[config.mk]
export PLATFORM = asap7
export DESIGN_NAME = fourbit_burst_accumulator
export DESIGN_NICKNAME = d
export VERILOG_FILES = /design/src/rtl/fourbit_acc_pkg.sv /design/src/rtl/fourbit_burst_accumulator_sat_counter.sv /design/src/rtl/fourbit_burst_accumulator.sv
export SDC_FILE = /design/constraint.sdc
export NUM_CORES = 1
export LEC_CHECK = 0
export ABC_CLOCK_PERIOD_IN_PS = 680
export BUFFER_PORTS_ARGS = -buffer_cell BUFx3_ASAP7_75t_R
export CORE_MARGIN = 2
export CORE_UTILIZATION = 35
export CORNER = TC
export DETAILED_ROUTE_END_ITERATION = 10
export PLACE_DENSITY = 0.66
export SYNTH_ARGS = -nofsm -noshare
export SYNTH_HDL_FRONTEND = slang
export SYNTH_HIERARCHICAL = 1
export SYNTH_MINIMUM_KEEP_SIZE = 0
export SYNTH_SLANG_ARGS = --single-unit
[constraint.sdc]
# times in ps, capacitances in fF
create_clock -name CLK -period 680 [get_ports CLK]
set_input_delay 68 -clock CLK [delete_from_list [all_inputs] [get_ports CLK]]
set_output_delay 68 -clock CLK [all_outputs]
set_load 3 [all_outputs]
[src/rtl/fourbit_acc_pkg.sv]
// Shared types and default sizing for the 4-bit burst accumulator.
package fourbit_acc_pkg;

  localparam int DATA_W        = 4;
  localparam int DEF_BURST_LEN = 4;
  localparam int DEF_CNT_W     = 3;
  localparam int DEF_OVF_W     = 4;

  typedef enum logic [1:0] {
    IDLE  = 2'd0,
    ACCUM = 2'd1,
    DONE  = 2'd2
  } state_t;

endpackage

[src/rtl/fourbit_burst_accumulator_sat_counter.sv]
// Saturating up-counter with synchronous clear; holds at all-ones.
module sat_counter #(
  parameter int W = 4
) (
  input  logic         clk,
  input  logic         rst,
  input  logic         clr,
  input  logic         inc,
  output logic [W-1:0] count
);

  always_ff @(posedge clk or posedge rst) begin
    if (rst) begin
      count <= '0;
    end else if (clr) begin
      count <= '0;
    end else if (inc && (count != {W{1'b1}})) begin
      count <= count + W'(1);
    end
  end

endmodule

[src/rtl/fourbit_burst_accumulator.sv]
// Accumulates BURST_LEN operands through an external 4-bit adder and hands out one result per burst.
// Build option: FOURBIT_ACC_SATURATE_EN clamps the accumulator to 4'hF after the first adder carry.
module fourbit_burst_accumulator
  import fourbit_acc_pkg::*;
#(
  parameter int BURST_LEN = DEF_BURST_LEN,
  parameter int CNT_W     = DEF_CNT_W,
  parameter int OVF_W     = DEF_OVF_W
) (
  input  logic              CLK,
  input  logic              RST,
  input  logic              SOFT_CLR,
  input  logic              IN_VALID,
  output logic              IN_READY,
  input  logic [DATA_W-1:0] IN_DATA,
  output logic [DATA_W-1:0] ADD_A,
  output logic [DATA_W-1:0] ADD_B,
  input  logic [DATA_W-1:0] ADD_SUM,
  input  logic              ADD_COUT,
  output logic              OUT_VALID,
  input  logic              OUT_READY,
  output logic [DATA_W-1:0] OUT_SUM,
  output logic [OVF_W-1:0]  OUT_OVF
);

  state_t            state;
  logic [DATA_W-1:0] acc;
  logic [DATA_W-1:0] acc_next;
  logic [CNT_W-1:0]  cnt;
  logic [OVF_W-1:0]  ovf;
  logic              accept;
  logic              last;
  logic              release_done;

  assign IN_READY     = ~RST & (state != DONE);
  assign accept       = IN_VALID & IN_READY;
  assign last         = (cnt == CNT_W'(BURST_LEN - 1));
  assign release_done = (state == DONE) & OUT_READY;

  assign ADD_A = acc;
  assign ADD_B = IN_DATA;

  // Result is only visible while it is being offered.
  assign OUT_SUM = OUT_VALID ? acc : '0;
  assign OUT_OVF = OUT_VALID ? ovf : '0;

`ifdef FOURBIT_ACC_SATURATE_EN
  logic sat;
  assign acc_next = (sat | ADD_COUT) ? {DATA_W{1'b1}} : ADD_SUM;
`else
  assign acc_next = ADD_SUM;
`endif

  sat_counter #(.W(OVF_W)) u_ovf_cnt (
    .clk   (CLK),
    .rst   (RST),
    .clr   (SOFT_CLR | release_done),
    .inc   (accept & ADD_COUT & ~SOFT_CLR),
    .count (ovf)
  );

  always_ff @(posedge CLK or posedge RST) begin
    if (RST) begin
      state     <= IDLE;
      acc       <= '0;
      cnt       <= '0;
      OUT_VALID <= 1'b0;
`ifdef FOURBIT_ACC_SATURATE_EN
      sat       <= 1'b0;
`endif
    end else if (SOFT_CLR) begin
      state     <= IDLE;
      acc       <= '0;
      cnt       <= '0;
      OUT_VALID <= 1'b0;
`ifdef FOURBIT_ACC_SATURATE_EN
      sat       <= 1'b0;
`endif
    end else begin
      case (state)
        IDLE, ACCUM: begin
          if (accept) begin
            acc <= acc_next;
            cnt <= cnt + CNT_W'(1);
`ifdef FOURBIT_ACC_SATURATE_EN
            if (ADD_COUT) sat <= 1'b1;
`endif
            if (last) begin
              state     <= DONE;
              OUT_VALID <= 1'b1;
            end else begin
              state <= ACCUM;
            end
          end
        end
        DONE: begin
          if (OUT_READY) begin
            state     <= IDLE;
            acc       <= '0;
            cnt       <= '0;
            OUT_VALID <= 1'b0;
`ifdef FOURBIT_ACC_SATURATE_EN
            sat       <= 1'b0;
`endif
          end
        end
        default: begin
          state     <= IDLE;
          acc       <= '0;
          cnt       <= '0;
          OUT_VALID <= 1'b0;
        end
      endcase
    end
  end

endmodule

# --- Word-level counts from Yosys, hierarchy flattened ---
# Index checks and enable logic that the tools add are counted.
# W data, S select, Z words.
totals:
  register_bits: 14
  inputBits: 14
classes:
  bitwise_logic: 8
  eq_ne: 8
  n_reduce_logical: 6
  n_addsub: 2
  muxes: 22
ops:
  columns: ["operator", "count"]
  rows:
  - ["$mux W4", 7]
  - ["$mux W3", 3]
  - ["$ne A3 B3 Y1 const B", 3]
  - ["$mux W2", 4]
  - ["$pmux W4 S2", 1]
  - ["$pmux W3 S2", 1]
  - ["$and A1 B1 Y1", 5]
  - ["$add A4 B1 Y4 const B", 1]
  - ["$mux W1", 4]
  - ["$ne A4 B4 Y1 const B", 1]
  - ["$pmux W2 S2", 1]
  - ["$add A3 B1 Y3 const B", 1]
  - ["$eq A3 B2 Y1 const B", 1]
  - ["$reduce_and A3 Y1", 1]
  - ["$eq A2 B1 Y1 const B", 1]
  - ["$eq A2 B2 Y1 const B", 1]
  - ["$logic_not A2 Y1", 1]
  - ["$ne A2 B2 Y1 const B", 1]
  - ["$not A1 Y1", 2]
  - ["$pmux W1 S2", 1]
  - ["$reduce_and A2 Y1", 1]
  - ["$reduce_bool A2 Y1", 1]
  - ["$reduce_or A2 Y1", 1]
  - ["$logic_and A1 B1 Y1", 1]
  - ["$or A1 B1 Y1", 1]

# --- Depth between registers and ports, before layout ---
# Gate-level depths: netlist (run 1).
logic_depth:
  word_depth: 8
  depth_mapped: 8
  mapped_depth_nobuf: 7

# --- Cells and area by module ---
# The synthesis (run 1) kept the hierarchy.
modules_own_cells:
  columns: ["module", "seq_area_each_um2", "instances", "cells_per_inst", "area_each_um2"]
  rows:
  - ["fourbit_burst_accumulator", 3.791, 1, 71, 9.098]
  - ["sat_counter", 1.516, 1, 24, 3.164]

# --- Worst setup path after synthesis (run 1) ---
# OpenSTA, ideal clock, no wires.
synth_path:
  path_type: "reg-to-reg"
  from: "register state[1]"
  to: "register u_ovf_cnt.count[2]"
  t_arrival_ps: 271.5
  path_slack_ps: 399.9
  period_less_slack_ps: 280.1
  path_stages_with_launch: 9
  setup_time_ps: 8.5
  t_required_ps: 671.5
  path_cell_list: "DFFASRHQNx1 BUFx6f INVx1 AND2x2 NOR2x1 AND4x1 INVx1 OR5x1 OA211x2"
synth_via:
  elab_chain_cells: 7
synth_rtl:
  columns: ["item", "line", "rtl"]
  rows:
  - ["start, declared", "fourbit_burst_accumulator.sv:26", "state_t state;"]
  - ["start signal, assigned", "fourbit_burst_accumulator.sv:64", "state <= IDLE;"]
  - ["start signal, assigned", "fourbit_burst_accumulator.sv:72", "state <= IDLE;"]
  - ["start signal, assigned", "fourbit_burst_accumulator.sv:89", "state <= DONE;"]
  - ["$ne A2 B2 Y1", "fourbit_burst_accumulator.sv:35", "assign IN_READY = ~RST & (state != DONE);"]
  - ["$and A1 B1 Y1", "fourbit_burst_accumulator.sv:35", null]
  - ["named net IN_READY", "fourbit_burst_accumulator.sv:14", "output logic IN_READY,"]
  - ["$and A1 B1 Y1", "fourbit_burst_accumulator.sv:36", "assign accept = IN_VALID & IN_READY;"]
  - ["$and A1 B1 Y1 (2 in a row)", "fourbit_burst_accumulator.sv:58", ".inc (accept & ADD_COUT & ~SOFT_CLR),"]
  - ["$logic_and A1 B1 Y1", "fourbit_burst_accumulator_sat_counter.sv:17", "end else if (inc && (count != {W{1'b1}})) begin"]
  - ["$reduce_bool A2 Y1 (no source line)", null, null]
  - ["end signal, assigned", "fourbit_burst_accumulator_sat_counter.sv:18", "count <= count + W'(1);"]
  - ["end, declared", "fourbit_burst_accumulator_sat_counter.sv:9", "output logic [W-1:0] count"]
# The timed path passes the listed nets, and every way through them passes these cells.
# A chain may end at the register's enable or synchronous reset.

# --- Final worst setup path (run 1) ---
layout_path:
  from: "register state[1]"
  to: "register u_ovf_cnt.count[2]"
layout_via:
  elab_chain_cells: 7
layout_rtl:
  columns: ["item", "line"]
  rows:
  - ["$ne A2 B2 Y1", "fourbit_burst_accumulator.sv:35"]
  - ["$and A1 B1 Y1", "fourbit_burst_accumulator.sv:35"]
  - ["$and A1 B1 Y1", "fourbit_burst_accumulator.sv:36"]
  - ["$and A1 B1 Y1 (2 in a row)", "fourbit_burst_accumulator.sv:58"]
  - ["$logic_and A1 B1 Y1", "fourbit_burst_accumulator_sat_counter.sv:17"]
  - ["$reduce_bool A2 Y1 (no source line)", null]
# Parallel ways exist; a longest one is shown, timed or not.

==> impl_metrics.toml, run 1 <==
[synthesis]
ys_seq_area_frac = 0.433
synth_seq_cells = 14
yosys-top-cells-area = "DFFASRHQNx1 (43%), AO21x1 (6.4%), INVx1 (5.7%)"
postSynthAreaPerCell_um2 = 0.129
syn_inst = 95
synth_area_um2 = 12.3
synth.top_cell.area_share = 0.433
yosys_warnings = 33
synth_top_area_cell = "DFFASRHQNx1"
synth_cell_type_count = 25

[status]
status = "finished, final reports clean"

[timing]
min_period_ps = 298
period_share = 0.438
slew_headroom = 0.783
setup_viol = 0
clock.fmax_mhz = 3360
rsz0062_at_grt = "no"
tns_ps = 0
tightest_slew_ps = 69.6
finalClockSkew_ps = 2.91
drv_slew = 0
hold_viol = 0
fin_ws_ps = 382

[floorplan]
core_area_um2 = 33.1
num_rows = 21
initial_core_util = 0.371
die-area_um2 = 98.4
die_x_um = 9.92
pin_count = 32
dieHeight_um = 9.92

[route]
drt-vias-per-instance = 5.38
wl_per_cell_um = 1.56
drt-pass1-iter-count = 2
drtIter0Drc = 16
antenna_left = 0
drc = 0
vias = 915
wl_m2_um = 91
top_layer = "M5"
totalWireLength_um = 265
m3WireLength_um = 132
m4_length_um = 25

[global_routing]
gr-usage-all-layers = 0.0333
grt-ovfl-total = 0
grt_max_degree = 12
grt_pass1_vias = 865
grt_pass1_wl_um = 417

[critical_path]
critPathCaptureType = "flop"
cp_max_fo = 9
path_class = "flop to flop"
crit_family = "simple AND/OR/NAND/NOR gates"
cp.required_ps = 718
cp_num_buf_inv = 2
cp_cell_sequence = "INVx1, AND2x2, NOR2x1, AND4x1, INVx1, OR5x1, OA211x2"
crit_top_cell = "INVx1"
crit_arrival_ps = 336
cpMaxStageDelayCell = "DFFASRHQNx1"
start_kind = "flop"
cpPeakStageDelay_ps = 88

[pwr]
p_per_area_nw_per_um2 = 2620
leakage_nw = 12.3
p_clk_frac = 0.420
seq_power_share = 0.394
vdd_drop_max_mv = 1.49
p_int_uw = 28.3
p_switching_uw = 13.4
swShare = 0.321
p_comb_frac = 0.187

[clocking]
holdBufCountCts = 0
clockBufferDepth = 2
clk_pin_slew_worst_paths_ps = 27
postCtsResizedCells = 0
cts_root_buffer = "BUFx2"
cts_tree = "built"
cts_setup_buffers = 0
cts_made_buffers = 3
clock_latency_ps = 42
ctsHtreeMaxLevel = 1
cts_num_sinks = 14

[finish]
layout-drive-gt1-share = 0.367
antennaDiodeCount = 0
areaGrowthSynthToFinish_pct = 29.7
nNetsFinal = 143

[placed_design]
hpwl_um = 224
dpl_worst_slack_ps = 387
portBuffers = 23
gp_congestion = 0.504

[hold_path]
min_path_type = "primary input to async pin"

[flow_run]
maxCapViolCount = 0
==> metal layers <==
| layer | GRT usage | up-vias |
|---|---|---|
| M7 | 0 | - |
| M2 | 0.0642 | 484 |
| M6 | 0 | 0 |
| M5 | 0.0179 | 0 |
| M3 | 0.0652 | 45 |
| M4 | 0.0160 | 23 |
| M1 | - | 363 |
==> registers in the layout (all words and copies together), names as in the netlist <==
| name | flops |
|---|---|
| ADD_A | 4 |
| u_ovf_cnt/count | 4 |
| cnt | 3 |
| OUT_VALID | 1 |
| state | 2 |
==> cells in the mapped netlist <==
cell         number
AO211x2           1
AND2x2            7
AND2x6            1
AND4x2            2
AO21x1            9
BUFx2             5
OR2x2             1
AOI211x1          1
AND3x1            5
AO221x2           1
NAND2x1           2
OR5x1             1
DFFASRHQNx1      14
INVx2             3
BUFx6f            1
INVx1            16
AND4x1            6
AOI21x1           1
OA211x2           3
TIEHIx1           2
INVx4             1
OAI21x1           1
NOR2x1            7
OR3x1             1
OR4x1             3
==> cell families after synthesis <==
kind of cell           Yosys count  synth area share
AO/OA/AOI/OAI                   17             0.158
flip-flops                      14             0.433
buffers and inverters           26             0.120
AND/OR/NAND/NOR                 36             0.282
other                            2           0.00713
==> power groups by stage <==
stage	registers, mW	logic, mW	clock network [mW]
2_1_floorplan	0.0167	0.00596	0
3_3_place_gp	0.0168	0.00774	0
3_5_place_dp	0.0169	0.00780	0
4_1_cts	0.0164	0.00782	0.0178
5_1_grt	0.0164	0.00823	0.0187
6_report	0.0164	0.00778	0.0175
==> worst register-to-register path: cells and delay by family (launching register included) <==
kind                   cells  stage delay (ps)
buffers and inverters      2               42
AND/OR/NAND/NOR            4              128
flip-flops                 1               88
AO/OA/AOI/OAI              1               36
==> cells in the final DEF, fill, tap and decap left out, types with 2 or more instances in the layout <==
| cell | netlist | routed |
|---|---|---|
| NAND2x1 | 2 | 2 |
| TIEHIx1 | 2 | 14 |
| BUFx2 | 5 | 3 |
| AO21x1 | 9 | 9 |
| AND4x2 | 2 | 2 |
| NOR2x1 | 7 | 7 |
| OA211x2 | 3 | 3 |
| DFFASRHQNx1 | 14 | 14 |
| INVx1 | 16 | 16 |
| AND2x2 | 7 | 7 |
| BUFx3 | 0 | 23 |
| OR4x1 | 3 | 3 |
| AND4x1 | 6 | 6 |
| INVx2 | 3 | 3 |
| AND3x1 | 5 | 5 |
==> stage by stage <==
| stage | util | cell area (µm²) | hold slack [ps] | total power [mW] | std cells |
|---|---|---|---|---|---|
| 2_1_floorplan | - | 12.8 | 55.5 | 0.0227 | 107 |
| 3_3_place_gp | 0.469 | 15.5 | 74.4 | 0.0246 | 166 |
| 3_5_place_dp | 0.469 | 15.5 | 75.5 | 0.0247 | 166 |
| 4_1_cts | 0.481 | 15.9 | 26.7 | 0.0420 | 170 |
| 5_1_grt | 0.481 | 15.9 | 25.4 | 0.0434 | 170 |
| 6_report | 0.481 | 15.9 | 26.6 | 0.0417 | 170 |
==> final timing paths <==
kind	cells past startpoint	from	slack (ps)	end
min in group CLK	3	ADD_SUM[2]	53	ADD_A[2]$_DFFE_PP0P_
setup / recovery	7	state[1]$_DFFE_PP0P_	382	u_ovf_cnt/count[2]$_DFFE_PP0P_
hold reg to reg	1	u_ovf_cnt/count[3]$_DFFE_PP0P_	74	u_ovf_cnt/count[3]$_DFFE_PP0P_
max in group asynchronous	2	RST	630	OUT_VALID$_DFFE_PP0P_
setup reg to reg	7	state[1]$_DFFE_PP0P_	382	u_ovf_cnt/count[2]$_DFFE_PP0P_
hold / removal	2	RST	27	u_ovf_cnt/count[3]$_DFFE_PP0P_
==> area by class of cell <==
class,instances,area [µm²]
flip-flops and latches,14,5.31
well taps,42,1.22
tie cells,14,0.612
multi-input cells,53,5.39
clock buffers,4,0.394
repair buffers,23,2.01
fillers,197,17.2
inverters,20,0.962
Power figures use the tool's default switching activity.
==> run 2: changes to the inputs <==
--- a/config.mk
+++ b/config.mk
@@ -5,7 +5,7 @@
 export SDC_FILE = /design/constraint.sdc
 export NUM_CORES = 1
 export LEC_CHECK = 0
-export ABC_CLOCK_PERIOD_IN_PS = 680
+export ABC_CLOCK_PERIOD_IN_PS = 290
 export BUFFER_PORTS_ARGS = -buffer_cell BUFx3_ASAP7_75t_R
 export CORE_MARGIN = 2
 export CORE_UTILIZATION = 35
==> constraint.sdc (replaced) <==
# times in ps, capacitances in fF
create_clock -name CLK -period 290 [get_ports CLK]
set_input_delay 29 -clock CLK [delete_from_list [all_inputs] [get_ports CLK]]
set_output_delay 29 -clock CLK [all_outputs]
set_load 3 [all_outputs]
==> run 2 against run 1 <==
  * Clock skew up 0.072 ps
  * Clock power up 130%
  * Wire length down 0.38%
  * Critical path type unchanged
  * Setup slack worse by 360 ps
  * Largest cell class unchanged
==> impl_metrics.toml, run 2 (same netlist as run 1, synthesis figures left out) <==
[route]
m3WireLength_um = 124
antenna_left = 0
vias = 953
drc = 0
m4_length_um = 24
drt-pass1-iter-count = 2
totalWireLength_um = 264
wl_per_cell_um = 1.53
wl_m2_um = 96
drt-vias-per-instance = 5.54
drtIter0Drc = 34

[timing]
drv_slew = 0
setup_viol = 0
tns_ps = 0
slew_headroom = 0.801
finalClockSkew_ps = 2.98
tightest_slew_ps = 63.7
clock.fmax_mhz = 3770
rsz0062_at_grt = "no"
hold_viol = 0
period_share = 0.914
min_period_ps = 265

[clocking]
cts_num_sinks = 14
clock_latency_ps = 42
ctsHtreeMaxLevel = 1
clockBufferDepth = 2
postCtsResizedCells = 0
cts_made_buffers = 3
clk_pin_slew_worst_paths_ps = 26
cts_tree = "built"
cts_root_buffer = "BUFx2"

[critical_path]
path_class = "flop to flop"
r2r_cells = 7
cp.required_ps = 328
critPathCaptureType = "flop"
rrSetupSlack_ps = 25
start_kind = "flop"
cp_max_fo = 4
crit_arrival_ps = 303

[finish]
areaGrowthSynthToFinish_pct = 31.0
mostFrequentLayoutCell = "BUFx3"
antennaDiodeCount = 0
final_cell_mix = "BUFx3 (24), INVx1 (16), DFFASRHQNx1 (14), TIEHIx1 (14), AO21x1 (9)"
layout-drive-gt1-share = 0.377
nNetsFinal = 145
fillers = 194
regArea_um2 = 5.31
multi_input_area_um2 = 5.39

[floorplan]
die-area_um2 = 98.4
initial_core_util = 0.371
pin_count = 32
dieHeight_um = 9.92
die_x_um = 9.92
num_rows = 21
core_area_um2 = 33.1

[placed_design]
hpwl_um = 219
gp_congestion = 0.492
portBuffers = 23

[global_routing]
gr-usage-all-layers = 0.0333
grt_pass1_vias = 884
grt-ovfl-total = 0
grt_max_degree = 12
grt_pass1_wl_um = 419

[pwr]
vdd_drop_max_mv = 3.39
total_power_uw = 97.7
p_per_area_nw_per_um2 = 6080
leakage_nw = 12.5

[status]
status = "finished, final reports clean"

[hold_path]
min_path_type = "primary input to async pin"

[flow_run]
maxCapViolCount = 0
==> run 2: changes by cell type in the layout (fill, tap and decap cells not counted), sizes merged <==
cell / delta
BUF: +2
==> run 2: path summary, 6_finish.rpt <==
check,startpoint,endpoint
min in group CLK,ADD_SUM[3],ADD_A[3]$_DFFE_PP0P_
worst max-delay path,state[1]$_DFFE_PP0P_,u_ovf_cnt/count[2]$_DFFE_PP0P_
max in group asynchronous,RST,ADD_A[1]$_DFFE_PP0P_
worst min-delay path,RST,u_ovf_cnt/count[0]$_DFFE_PP0P_
worst max register to register,state[1]$_DFFE_PP0P_,u_ovf_cnt/count[2]$_DFFE_PP0P_
worst min register to register,u_ovf_cnt/count[3]$_DFFE_PP0P_,u_ovf_cnt/count[3]$_DFFE_PP0P_
==> run 2: layout make-up <==
class,count,share of cell area
clock buffer,4,0.0245
inverter,20,0.0599
multi-input combinational,53,0.336
sequential,14,0.330
tap,42,0.0762
tie,14,0.0381
timing repair buffer,25,0.135
==> run 2: worst max-delay path, cell delays in order, from the launching register on <==
cell	delay, ps
DFFASRHQNx1	63
INVx1	13
AND2x2	23
NOR2x1	13
AND4x1	41
INVx1	22
OR5x1	48
OA211x2	36
==> run 2: timing repair <==
action | 4_1_cts | 5_1_grt
hold endpoints to repair | 14 | 0
setup buffers | 0 | 0
setup endpoints to repair | 0 | 0
hold buffers | 1 | 0
==> run 2: report_power, final <==
part	switching, mW	internal (mW)	leakage [nW]
Sequential	0.00217	0.0362	2.04
Combinational	0.0104	0.00818	10.1
Clock	0.0187	0.0221	0.443
Total	0.0312	0.0665	12.5
==> run 2: per-stage QoR <==
| stage | utilization | cell area [µm²] | worst slack (ps) | cells | hold slack [ps] |
|---|---|---|---|---|---|
| floorplan | - | 12.8 | 9.94 | 107 | 16.5 |
| global placement | 0.472 | 15.6 | 36.3 | 167 | 38.8 |
| detailed placement | 0.472 | 15.6 | 29.7 | 167 | 39.3 |
| CTS | 0.486 | 16.1 | 26.0 | 172 | 4.45 |
| global route | 0.486 | 16.1 | 18.8 | 172 | 4.24 |
| finish | 0.486 | 16.1 | 25.1 | 172 | 4.81 |
==> run 2: per-layer routing <==
| metal | share of wire | global-route usage | vias up |
|---|---|---|---|
| M2 | 0.36 | 0.0679 | 489 |
| M5 | 0.068 | 0.0204 | 0 |
| M6 | 0 | 0 | 0 |
| M1 | - | - | 367 |
| M4 | 0.091 | 0.0119 | 28 |
| M3 | 0.47 | 0.0633 | 69 |
| M7 | 0 | 0 | - |
==> run 3: changes to the inputs <==
--- a/config.mk
+++ b/config.mk
@@ -12,6 +12,7 @@
 export CORNER = TC
 export DETAILED_ROUTE_END_ITERATION = 10
 export PLACE_DENSITY = 0.66
+export REMOVE_ABC_BUFFERS = 1
 export SYNTH_ARGS = -nofsm -noshare
 export SYNTH_HDL_FRONTEND = slang
 export SYNTH_HIERARCHICAL = 1
==> run 3 against run 2 <==
  * Fmax is essentially flat
  * Total power grew 0.12%
  * Hold slack gained 0.44 ps
  * Register-to-register slack is essentially flat
  * Combinational power is essentially flat
  * Wire length shrank 0.38%
  * Setup slack gained 0.11 ps
  * Sequential cell count is the same
  * Critical path type unchanged
  * Largest power group unchanged
==> impl_metrics.toml, run 3 (same netlist as run 1, synthesis figures left out) <==
[status]
status = "finished, final reports clean"

[clocking]
clk_pin_slew_worst_paths_ps = 27
cts_tree = "built"
cts_setup_buffers = 0
cts_made_buffers = 3
clockBufferDepth = 2
cts_root_buffer = "BUFx2"
clock_latency_ps = 43
ctsHtreeMaxLevel = 1
cts_num_sinks = 14

[critical_path]
r2r_end = "u_ovf_cnt/count[2]$_DFFE_PP0P_"
cp.required_ps = 327
r2r_cells = 6
crit_arrival_ps = 302
r2r_start = "state[0]$_DFFE_PP0P_"
rrSetupSlack_ps = 25
path_class = "flop to flop"
start_kind = "flop"
cp_max_fo = 4
critPathCaptureType = "flop"

[timing]
clock.fmax_mhz = 3780
drv_slew = 0
min_period_ps = 265
period_share = 0.913
slew_headroom = 0.802
hold_viol = 0
finalClockSkew_ps = 3.84
tightest_slew_ps = 63.3
hold_ws_ps = 5.25
rsz0062_at_grt = "no"
setup_viol = 0

[floorplan]
die-area_um2 = 98.4
dieHeight_um = 9.92
core_area_um2 = 33.1
num_rows = 21
pin_count = 32
die_x_um = 9.92
initial_core_util = 0.371

[finish]
nNetsFinal = 145
fin_area_um2 = 16.1
mostFrequentLayoutCell = "BUFx3"
layout-drive-gt1-share = 0.377
antennaDiodeCount = 0
final_cell_mix = "BUFx3 (24), INVx1 (16), DFFASRHQNx1 (14), TIEHIx1 (14), AO21x1 (9)"
areaGrowthSynthToFinish_pct = 31.0

[global_routing]
grt_pass1_vias = 904
grt_use_m3 = 0.0655
grt_use_m2 = 0.0625
gr-usage-all-layers = 0.0322
grt-ovfl-total = 0
grt_use_m4 = 0.00697
grt.busiest_layer = "M3"
grt_pass1_wl_um = 410
grt_max_degree = 12

[route]
drc = 0
totalWireLength_um = 263
vias = 937
drtIter0Drc = 19
drt-pass1-iter-count = 2
antenna_left = 0
wl_per_cell_um = 1.53
drt-vias-per-instance = 5.45

[flow_run]
maxCapViolCount = 0

[placed_design]
hpwl_um = 217
gp_congestion = 0.516
portBuffers = 23
dpl_cell_area_um2 = 15.6

[pwr]
vdd_drop_max_mv = 3.20
leakage_nw = 12.5
total_power_uw = 97.8
p_per_area_nw_per_um2 = 6090

[hold_path]
min_path_type = "primary input to async pin"
==> run 3: critical path, cell delays in order (launching register included) <==
cell and delay (ps):
DFFASRHQNx1 69, AND2x2 30, NOR2x1 13, AND4x1 41, INVx1 22, OR5x1 48
OA211x2 36
==> run 3: cell type report <==
cell class	count	area, µm²
Fill cell	205	17.0
Multi-Input combinational cell	53	5.39
Sequential cell	14	5.31
Timing Repair Buffer	25	2.17
Tap cell	42	1.22
Inverter	20	0.962
Tie cell	14	0.612
Clock buffer	4	0.394
==> run 3: timing repair <==
item / 4_1_cts / 5_1_grt
hold buffers: 1 / 0
resized for setup: 0 / 0
hold endpoints to repair: 14 / 0
==> run 3: routing by layer <==
layer  up-vias  wire, µm
M5           4        19
M6           0         0
M7           -         0
M3          56       130
M1         367         -
M4          26        16
M2         484        95
==> run 3: how the worst max path moves through the flow <==
stage / from / endpoint
finish: state[0]$_DFFE_PP0P_ / u_ovf_cnt/count[2]$_DFFE_PP0P_
global route: state[0]$_DFFE_PP0P_ / u_ovf_cnt/count[2]$_DFFE_PP0P_
detailed placement: state[1]$_DFFE_PP0P_ / u_ovf_cnt/count[2]$_DFFE_PP0P_
floorplan: state[1]$_DFFE_PP0P_ / u_ovf_cnt/count[2]$_DFFE_PP0P_
global placement: state[1]$_DFFE_PP0P_ / u_ovf_cnt/count[2]$_DFFE_PP0P_
CTS: state[0]$_DFFE_PP0P_ / u_ovf_cnt/count[2]$_DFFE_PP0P_
==> run 3: report_power, final <==
group | internal [mW] | switching (mW)
registers | 0.0362 | 0.00218
logic | 0.00818 | 0.0103
clock network | 0.0221 | 0.0188
==> run 3: stage by stage <==
| stage | instances | setup slack (ps) | setup TNS [ps] | util |
|---|---|---|---|---|
| final | 172 | 25.2 | 0 | 0.486 |
| after global routing | 172 | 19.0 | 0 | 0.486 |
| after CTS | 172 | 26.0 | 0 | 0.486 |
| after detailed placement | 167 | 30.7 | 0 | 0.472 |
| after global placement | 167 | 36.1 | 0 | 0.472 |
| after floorplan | 101 | -1.61 | -1.61 | - |
